### src/rtl/spu_writeback_stage.sv
// spu_writeback_stage: latency-aligned even/odd writeback slots feeding the register file write ports (ev_*/od_* results in with ready, flush, regWr_en/addr_rt_wt/rt_wt_{even,odd} and inflight_{even,odd} out; SPU_WB_BYPASS_EN adds fwd_addr/fwd_rf_data/fwd_data)
module spu_wb_pipe #(
  parameter int QUADWORD = 128,
  parameter int REG_ADDR_WIDTH = 7,
  parameter int STAGES = 7,
  parameter int LAT_WIDTH = 3
) (
  input  logic                      clk,
  input  logic                      reset,
  input  logic                      flush,
  input  logic                      valid,
  output logic                      ready,
  input  logic [REG_ADDR_WIDTH-1:0] addr,
  input  logic [QUADWORD-1:0]       data,
  input  logic [LAT_WIDTH-1:0]      lat,
  output logic                      s1_valid,
  output logic [REG_ADDR_WIDTH-1:0] s1_addr,
  output logic [QUADWORD-1:0]       s1_data,
  output logic [LAT_WIDTH:0]        inflight
);
  logic [STAGES:1] v, v_nxt;
  logic [REG_ADDR_WIDTH-1:0] a [1:STAGES];
  logic [QUADWORD-1:0] d [1:STAGES];
  logic [STAGES+1:0] v_ext;
  logic [LAT_WIDTH:0] lat_p1, cnt;
  logic acc;
  assign v_ext = {1'b0, v, 1'b0};
  assign lat_p1 = {1'b0, lat} + 1'b1;
  assign ready = lat != '0 && lat <= LAT_WIDTH'(STAGES) && !v_ext[lat_p1] && !flush;
  assign acc = valid && ready;
  assign s1_valid = v[1];
  assign s1_addr = a[1];
  assign s1_data = d[1];
  always_comb begin
    v_nxt = v >> 1;
    if (acc) v_nxt[lat] = 1'b1;
    if (flush) v_nxt[STAGES:2] = '0;
    cnt = '0;
    for (int k = 1; k <= STAGES; k++) cnt = cnt + (LAT_WIDTH+1)'(v_nxt[k]);
  end
  always_ff @(posedge clk) begin
    if (reset) begin
      v <= '0;
      inflight <= '0;
      for (int k = 1; k <= STAGES; k++) begin
        a[k] <= '0;
        d[k] <= '0;
      end
    end else begin
      v <= v_nxt;
      inflight <= cnt;
      for (int k = 1; k < STAGES; k++) begin
        a[k] <= a[k+1];
        d[k] <= d[k+1];
      end
      if (acc) begin
        a[lat] <= addr;
        d[lat] <= data;
      end
    end
  end
endmodule

module spu_writeback_stage #(
  parameter int QUADWORD = 128,
  parameter int REG_ADDR_WIDTH = 7,
  parameter int STAGES = 7,
  parameter int LAT_WIDTH = 3
) (
  input  logic                      clk,
  input  logic                      reset,
  input  logic                      ev_valid,
  output logic                      ev_ready,
  input  logic [REG_ADDR_WIDTH-1:0] ev_addr,
  input  logic [QUADWORD-1:0]       ev_data,
  input  logic [LAT_WIDTH-1:0]      ev_lat,
  input  logic                      od_valid,
  output logic                      od_ready,
  input  logic [REG_ADDR_WIDTH-1:0] od_addr,
  input  logic [QUADWORD-1:0]       od_data,
  input  logic [LAT_WIDTH-1:0]      od_lat,
  input  logic                      flush,
`ifdef SPU_WB_BYPASS_EN
  input  logic [REG_ADDR_WIDTH-1:0] fwd_addr,
  input  logic [QUADWORD-1:0]       fwd_rf_data,
  output logic [QUADWORD-1:0]       fwd_data,
`endif
  output logic                      regWr_en_even,
  output logic [REG_ADDR_WIDTH-1:0] addr_rt_wt_even,
  output logic [QUADWORD-1:0]       rt_wt_even,
  output logic                      regWr_en_odd,
  output logic [REG_ADDR_WIDTH-1:0] addr_rt_wt_odd,
  output logic [QUADWORD-1:0]       rt_wt_odd,
  output logic [LAT_WIDTH:0]        inflight_even,
  output logic [LAT_WIDTH:0]        inflight_odd
);
  logic ev_s1, od_s1;
  spu_wb_pipe #(.QUADWORD(QUADWORD), .REG_ADDR_WIDTH(REG_ADDR_WIDTH), .STAGES(STAGES), .LAT_WIDTH(LAT_WIDTH)) u_ev (
    .clk(clk), .reset(reset), .flush(flush), .valid(ev_valid), .ready(ev_ready), .addr(ev_addr),
    .data(ev_data), .lat(ev_lat), .s1_valid(ev_s1), .s1_addr(addr_rt_wt_even), .s1_data(rt_wt_even),
    .inflight(inflight_even)
  );
  spu_wb_pipe #(.QUADWORD(QUADWORD), .REG_ADDR_WIDTH(REG_ADDR_WIDTH), .STAGES(STAGES), .LAT_WIDTH(LAT_WIDTH)) u_od (
    .clk(clk), .reset(reset), .flush(flush), .valid(od_valid), .ready(od_ready), .addr(od_addr),
    .data(od_data), .lat(od_lat), .s1_valid(od_s1), .s1_addr(addr_rt_wt_odd), .s1_data(rt_wt_odd),
    .inflight(inflight_odd)
  );
  assign regWr_en_odd = od_s1;
  assign regWr_en_even = ev_s1 && !(od_s1 && addr_rt_wt_even == addr_rt_wt_odd);
`ifdef SPU_WB_BYPASS_EN
  assign fwd_data = (od_s1 && addr_rt_wt_odd == fwd_addr) ? rt_wt_odd :
                    (ev_s1 && addr_rt_wt_even == fwd_addr) ? rt_wt_even : fwd_rf_data;
`endif
endmodule
### config.mk
export PLATFORM = asap7
export DESIGN_NAME = spu_writeback_stage
export DESIGN_NICKNAME = d
export VERILOG_FILES = /design/src/rtl/spu_writeback_stage.sv
export SDC_FILE = /design/constraint.sdc
export NUM_CORES = 2
export LEC_CHECK = 0
export BUFFER_PORTS_ARGS = -buffer_cell BUFx4_ASAP7_75t_R
export CAP_MARGIN = 20
export CORE_UTILIZATION = 60
export CORNER = BC
export DETAILED_ROUTE_END_ITERATION = 16
export PLACE_DENSITY = 0.81
export SLEW_MARGIN = 20
export SYNTH_ARGS = -nofsm -noshare
export SYNTH_HDL_FRONTEND = slang
export SYNTH_SLANG_ARGS = --single-unit
export TNS_END_PERCENT = 10
### constraint.sdc
# times in ps, capacitances in fF
create_clock -name clk -period 500 [get_ports clk]
set_input_delay 100 -clock clk [delete_from_list [all_inputs] [get_ports clk]]
set_output_delay 100 -clock clk [all_outputs]
set_load 5 [all_outputs]
# After elaboration in Yosys (flattened, before gate mapping)

Memories as Yosys holds them, arrays and structs flattened.
Cells that the tools add are included.

Multiplexer cells: 57
Equality and inequality tests: 1
Add/sub/neg operators: 14
Reductions and logical operators: 20
Bitwise gates (word level): 26
Order comparisons: 6

Operators with widths:

| kind                                                 | count |
|---|---|
| 2-to-1 mux 128 bit                                   | 14 |
| OR reduction 128 bit                                 | 2 |
| 2-to-1 mux 7 bit                                     | 16 |
| adder 4 x 1 -> 4 bit                                 | 10 |
| bitwise OR 1 bit                                     | 24 |
| 2-to-1 mux 1 bit                                     | 17 |
| bitwise OR 6 x 7 -> 7 bit                            | 2 |
| OR reduction 7 bit                                   | 2 |
| 2-to-1 mux 3 bit                                     | 4 |
| 2-to-1 mux 6 bit                                     | 2 |
| logical AND 1 bit                                    | 10 |
| < comparator 4 x 5 -> 1 bit (second input constant)  | 2 |
| adder 3 x 1 -> 4 bit (second input constant)         | 2 |
| binary-select mux 1 bit (select 4 bit)               | 2 |
| < comparator 3 x 4 -> 1 bit (second input constant)  | 2 |
| == test 7 bit                                        | 1 |
| demux 1 bit (select 3 bit)                           | 2 |
| >= comparator 3 x 1 -> 1 bit (second input constant) | 2 |
| nonzero test 3 bit                                   | 2 |
| adder 1 x 1 -> 2 bit                                 | 2 |
| logical NOT 1 bit                                    | 4 |

Logic and storage cells: 132
Input bits: 281
Memories kept: 4
Bits in registers: 22
Bits in writable memories: 1890
Output and inout port bits: 282

Memory list:

| name   | words | bits a word | read ports | clocked after Yosys merged registers in | write ports | RTL line | RTL |
|---|---|---|---|---|---|---|---|
| u_ev.d | 7     | 128         | 7          | 0                                       | 7           | 23       | `logic [QUADWORD-1:0] d [1:STAGES];` |
| u_od.d | 7     | 128         | 7          | 0                                       | 7           | 23       |  |
| u_ev.a | 7     | 7           | 7          | 0                                       | 7           | 22       | `logic [REG_ADDR_WIDTH-1:0] a [1:STAGES];` |
| u_od.a | 7     | 7           | 7          | 0                                       | 7           | 22       |  |

# Longest topological paths before layout

Depth after elaboration: 15
Depth in mapped cells: 15
Gate-level depth less buffers: 12

# Modules after synthesis

Synthesis repeated with hierarchy kept, for this count alone.

Cell total of the unflattened synthesis: 6901
Area total of the unflattened synthesis: 1034.276 µm²

Modules (own cells, without submodules):

| module              | instances | sequential area each (µm²) | cells an instance | area an instance (µm²) |
|---|---|---|---|---|
| spu_wb_pipe (u_ev)  | 1         | 278.478                    | 3524              | 523.291 |
| spu_wb_pipe (u_od)  | 1         | 278.478                    | 3366              | 509.454 |
| spu_writeback_stage | 1         | 0.000                      | 11                | 1.531 |

# Worst setup path before layout

OpenSTA, ideal clock, no wires.

Path kind: input port to flip-flop
Start point: input ev_lat[0]
End point: register u_ev.inflight[1]
Slack: 31.4 ps
Setup time: 15.1 ps
Required time: 484.9 ps
Path buffers: 3
Arrival time: 453.6 ps
Stages on the path: 14
Cells stage by stage: BUFx6f -> NAND2x1 -> OA211x2 -> OA21x2 -> OR4x1 -> BUFx3 -> BUFx4f -> NAND2x1 -> XNOR2x2 -> FAx1 -> FAx1 -> NAND2x1 -> OA21x2 -> OA21x2

Cells in the longest elaborated chain, start to end: 15
Elaborated cells between the ends (all ways): 22
Classes of those cells: add/sub (7); order compare (2); mux (6); bitwise (1); reduce/logical (6)

Ends and longest elaborated chain:

| what                                   | RTL line | RTL |
|---|---|---|
| start: declaration                     | 76       | `input logic [LAT_WIDTH-1:0] ev_lat,` |
| adder 3 x 1 -> 4 bit                   | 28       | `assign lat_p1 = {1'b0, lat} + 1'b1;` |
| binary-select mux 1 bit (select 4 bit) | 29       | `assign ready = lat != '0 && lat <= LAT_WIDTH'(STAGES) && !v_ext[lat_p1] && !flush;` |
| 2-to-1 mux 1 bit (implied by the code) | 29       |  |
| logical NOT 1 bit                      | 29       |  |
| logical AND 1 bit (2 in a row)         | 29       |  |
| logical AND 1 bit                      | 30       | `assign acc = valid && ready;` |
| 2-to-1 mux 7 bit *                     | 36       | `if (acc) v_nxt[lat] = 1'b1;` |
| 2-to-1 mux 6 bit                       | 37       | `if (flush) v_nxt[STAGES:2] = '0;` |
| adder 1 x 1 -> 2 bit                   | 39       | `for (int k = 1; k <= STAGES; k++) cnt = cnt + (LAT_WIDTH+1)'(v_nxt[k]);` |
| adder 4 x 1 -> 4 bit (4 in a row)      | 39       |  |
| adder 4 x 1 -> 4 bit *                 | 39       |  |
| end signal: assignment                 | 51       | `inflight <= cnt;` |
| end: declaration                       | 19       | `output logic [LAT_WIDTH:0] inflight` |

Every way passes the cells marked *; elsewhere a longest branch is shown, timed or not. The select of a mux whose other input is x is not followed.
A chain may end at the register's enable or synchronous reset.

==> results.toml <==
[status]
status = "finished with violations"
violations = "max-slew violations"

[clocking]
hold_buffers = 0
cts_tree = "done"
cts_root_buf = "BUFx8"
htreeDepth = 3
cts.repair.resized = 0
clk_latency_ps = 89
cts_setup_buffers = 0
clockBufferDepth = 3
clk_pin_slew_ps = 21
clock_sinks = 1910
cts_made_buffers = 91

[placed_design]
gp_congestion = 0.566
dp_hpwl_um = 11200
placedCellCount = 7135
io_buffer_count = 560

[global_routing]
grt_max_degree = 272
grt_pass1_wl_um = 27700
grt_overflow = 0
grt_pass1_vias = 53700
grtUsageTotal_pct = 11.2

[worst_hold_path]
worstHoldStart = "ev_data[6]"
hold_end = "u_ev.d[2][6]"
hold_depth = 2
hold_path.class = "in2reg"

[critical_path]
arrival_ps = 476
reg2reg_depth = 9
worstPathRequired_ps = 575
crit_fanout = 64
reg2reg_from = "u_od.v[4]"
critPathLaunchType = "flop"
end_kind = "flop"
r2r_slack_ps = 99
critical_path_class = "reg2reg"
r2r-end = "u_od.d[2][49]"

[cells_and_area]
area_growth_pct = 7.28
nFillCells = 7326
layout.cells.non_filler = 7305
drive_gt1_share_pct = 33.9
antenna_cells = 0
nets = 7141

[routing]
wirelength_um = 17900
drc = 0
num_vias = 59800
wl_m4_um = 1750
wl_m2_um = 6820
viasPerCell = 8.18
wl_m3_um = 8470
drt_pass1_iterations = 4
drt_iter0_drc = 2025
ant_nets = 0
avgRoutedWirePerCell_um = 2.45

[floorplan]
die_area_sq_mm = 0.00185
placeableCoreArea_sq_mm = 0.00167
die_w_um = 43.0
io_pins = 563
initial_core_util_pct = 60.4
row_count = 151
dieHeight_um = 43.0

[synth]
syn_avg_cell_area_sq_um = 0.150
yosys-top-cells-area = "DFFHQNx1 (55%), OA211x2 (16%), NAND2x1 (12%), AO22x1 (4.4%), BUFx2 (3.5%)"
syn-cell-area_sq_mm = 0.00101
yosysTopAreaCellShare_pct = 55.2
syn_inst = 6727
async_reset_ff_share_pct = 0
synthFlopType = "DFFHQNx1"
synth_cell_type_count = 34
synthTopCellsByCount = "DFFHQNx1 (1,910), NAND2x1 (1,442), OA211x2 (1,426)"
yosysSeqAreaShare_pct = 55.2
yosysWarnings = 1
yosys.area.top_type = "DFFHQNx1"
post-synth-top-count-cell = "DFFHQNx1"
ys_ff_latch = 1910

[power]
finalPower_mw = 10.7
power.density_mw_per_mm2 = 9900
peakVddDrop_uv = 4830
p_leak_nw = 686

[timing]
rsz0062_at_grt = "no"
fin_setup_tns_ps = 0
period_share_pct = 80.2
period_minus_slack_ps = 401
final.setup_skew_ps = 10.6
worst_slew_pin_slew_ps = 365
slew_viol_final = 36
maxSlewHeadroom_pct = -14.0
hold_viol_final = 0
finalSetupViolations = 0
fmax_ghz = 2.49

[job]
maxCapViolCount = 0
-- registers in the layout (all words and copies together), names as in the netlist --
register / cells
u_ev.d: 896
u_od.d: 896
u_ev.a: 49
u_od.a: 49
u_ev.v: 7
u_od.v: 7
u_ev.inflight: 3
u_od.inflight: 3
-- where the power goes --
group / internal [mW] / switching (mW) / leakage (nW)
Sequential: 5.92 / 0.0526 / 315
Clock: 2.12 / 2.00 / 38.8
Combinational: 0.287 / 0.346 / 333
Total: 8.32 / 2.40 / 686
-- worst max-delay path by stage --
stage | endpoint | cells after the start | start | slack (ps)
finish | u_od.d[2][49] | 9 | u_od.v[4] | 99
global route | u_od.d[2][56] | 8 | u_od.v[1] | 101
CTS | u_ev.inflight[1] | 13 | u_ev.v[4] | 118
detailed placement | u_ev.inflight[1] | 14 | ev_lat[1] | 35
global placement | u_ev.inflight[1] | 14 | ev_lat[1] | 33
floorplan | u_ev.inflight[1] | 14 | ev_lat[0] | 31
-- kinds of logic after synthesis --
family	count (synthesis)	share of synthesized area, %
xor gates and xnor gates	11	0.176
adders and majority gates	6	0.121
and+or+nand+nor	1636	14.3
DFF	1910	55.2
buffers and inverters	1234	7.34
other	1	0.00433
AOI/OAI and AO/OA	1929	22.9
-- through the flow --
step | hold slack, ps | cell area [sq um] | util, % | setup slack (ps)
6_report | 30.4 | 1080 | 64.8 | 99.1
3_5_place_dp | 39.8 | 1040 | 62.3 | 34.5
2_1_floorplan | 37.2 | 1010 | - | 31.4
4_1_cts | 17.2 | 1080 | 64.7 | 118
3_3_place_gp | 39.4 | 1040 | 62.3 | 33.2
5_1_grt | 21.6 | 1080 | 64.8 | 101
-- critical path: stages, from the launching register on --
cell and delay (ps):
DFFHQNx1 48, NAND2x1 8, OA211x2 28, OA21x2 23
OR4x2 32, BUFx3 40, BUFx6f 33, BUFx16f 40
NAND2x1 23, OA211x2 22
-- routing by layer --
layer | vias up | track usage, % | share of wire, %
M3 | 3261 | 22.0 | 47
M4 | 527 | 2.41 | 9.8
M5 | 6 | 3.47 | 4.6
M6 | 2 | 0 | 0.12
M7 | - | 0 | 0
M1 | 23200 | - | -
M2 | 32800 | 27.1 | 38
-- cells in the final DEF, fill, tap and decap left out, types with 14 or more instances in the layout --
cell,n
DFFHQNx1,1910
NAND2x1,1437
OA211x2,1426
BUFx12,15
INVx1,627
BUFx3,32
AO22x1,335
NOR2x1,145
AO22x2,67
AO32x1,68
BUFx16f,87
BUFx6f,41
BUFx4f,18
INVx3,14
BUFx4,560
AOI21x1,14
-- layout make-up --
type                    instances  area, sq um  share of cell area [%]
well taps                     378         11.0                    1.02
repair buffers                638         67.8                    6.26
inverters                     629         27.6                    2.54
clock inverters                26         3.79                   0.350
multi-input cells            3582          379                    35.0
clock buffers                 140         37.0                    3.41
tie cells                       2       0.0875                 0.00808
flip-flops and latches       1910          557                    51.4
Note: power is estimated with default switching activity, not from simulation.
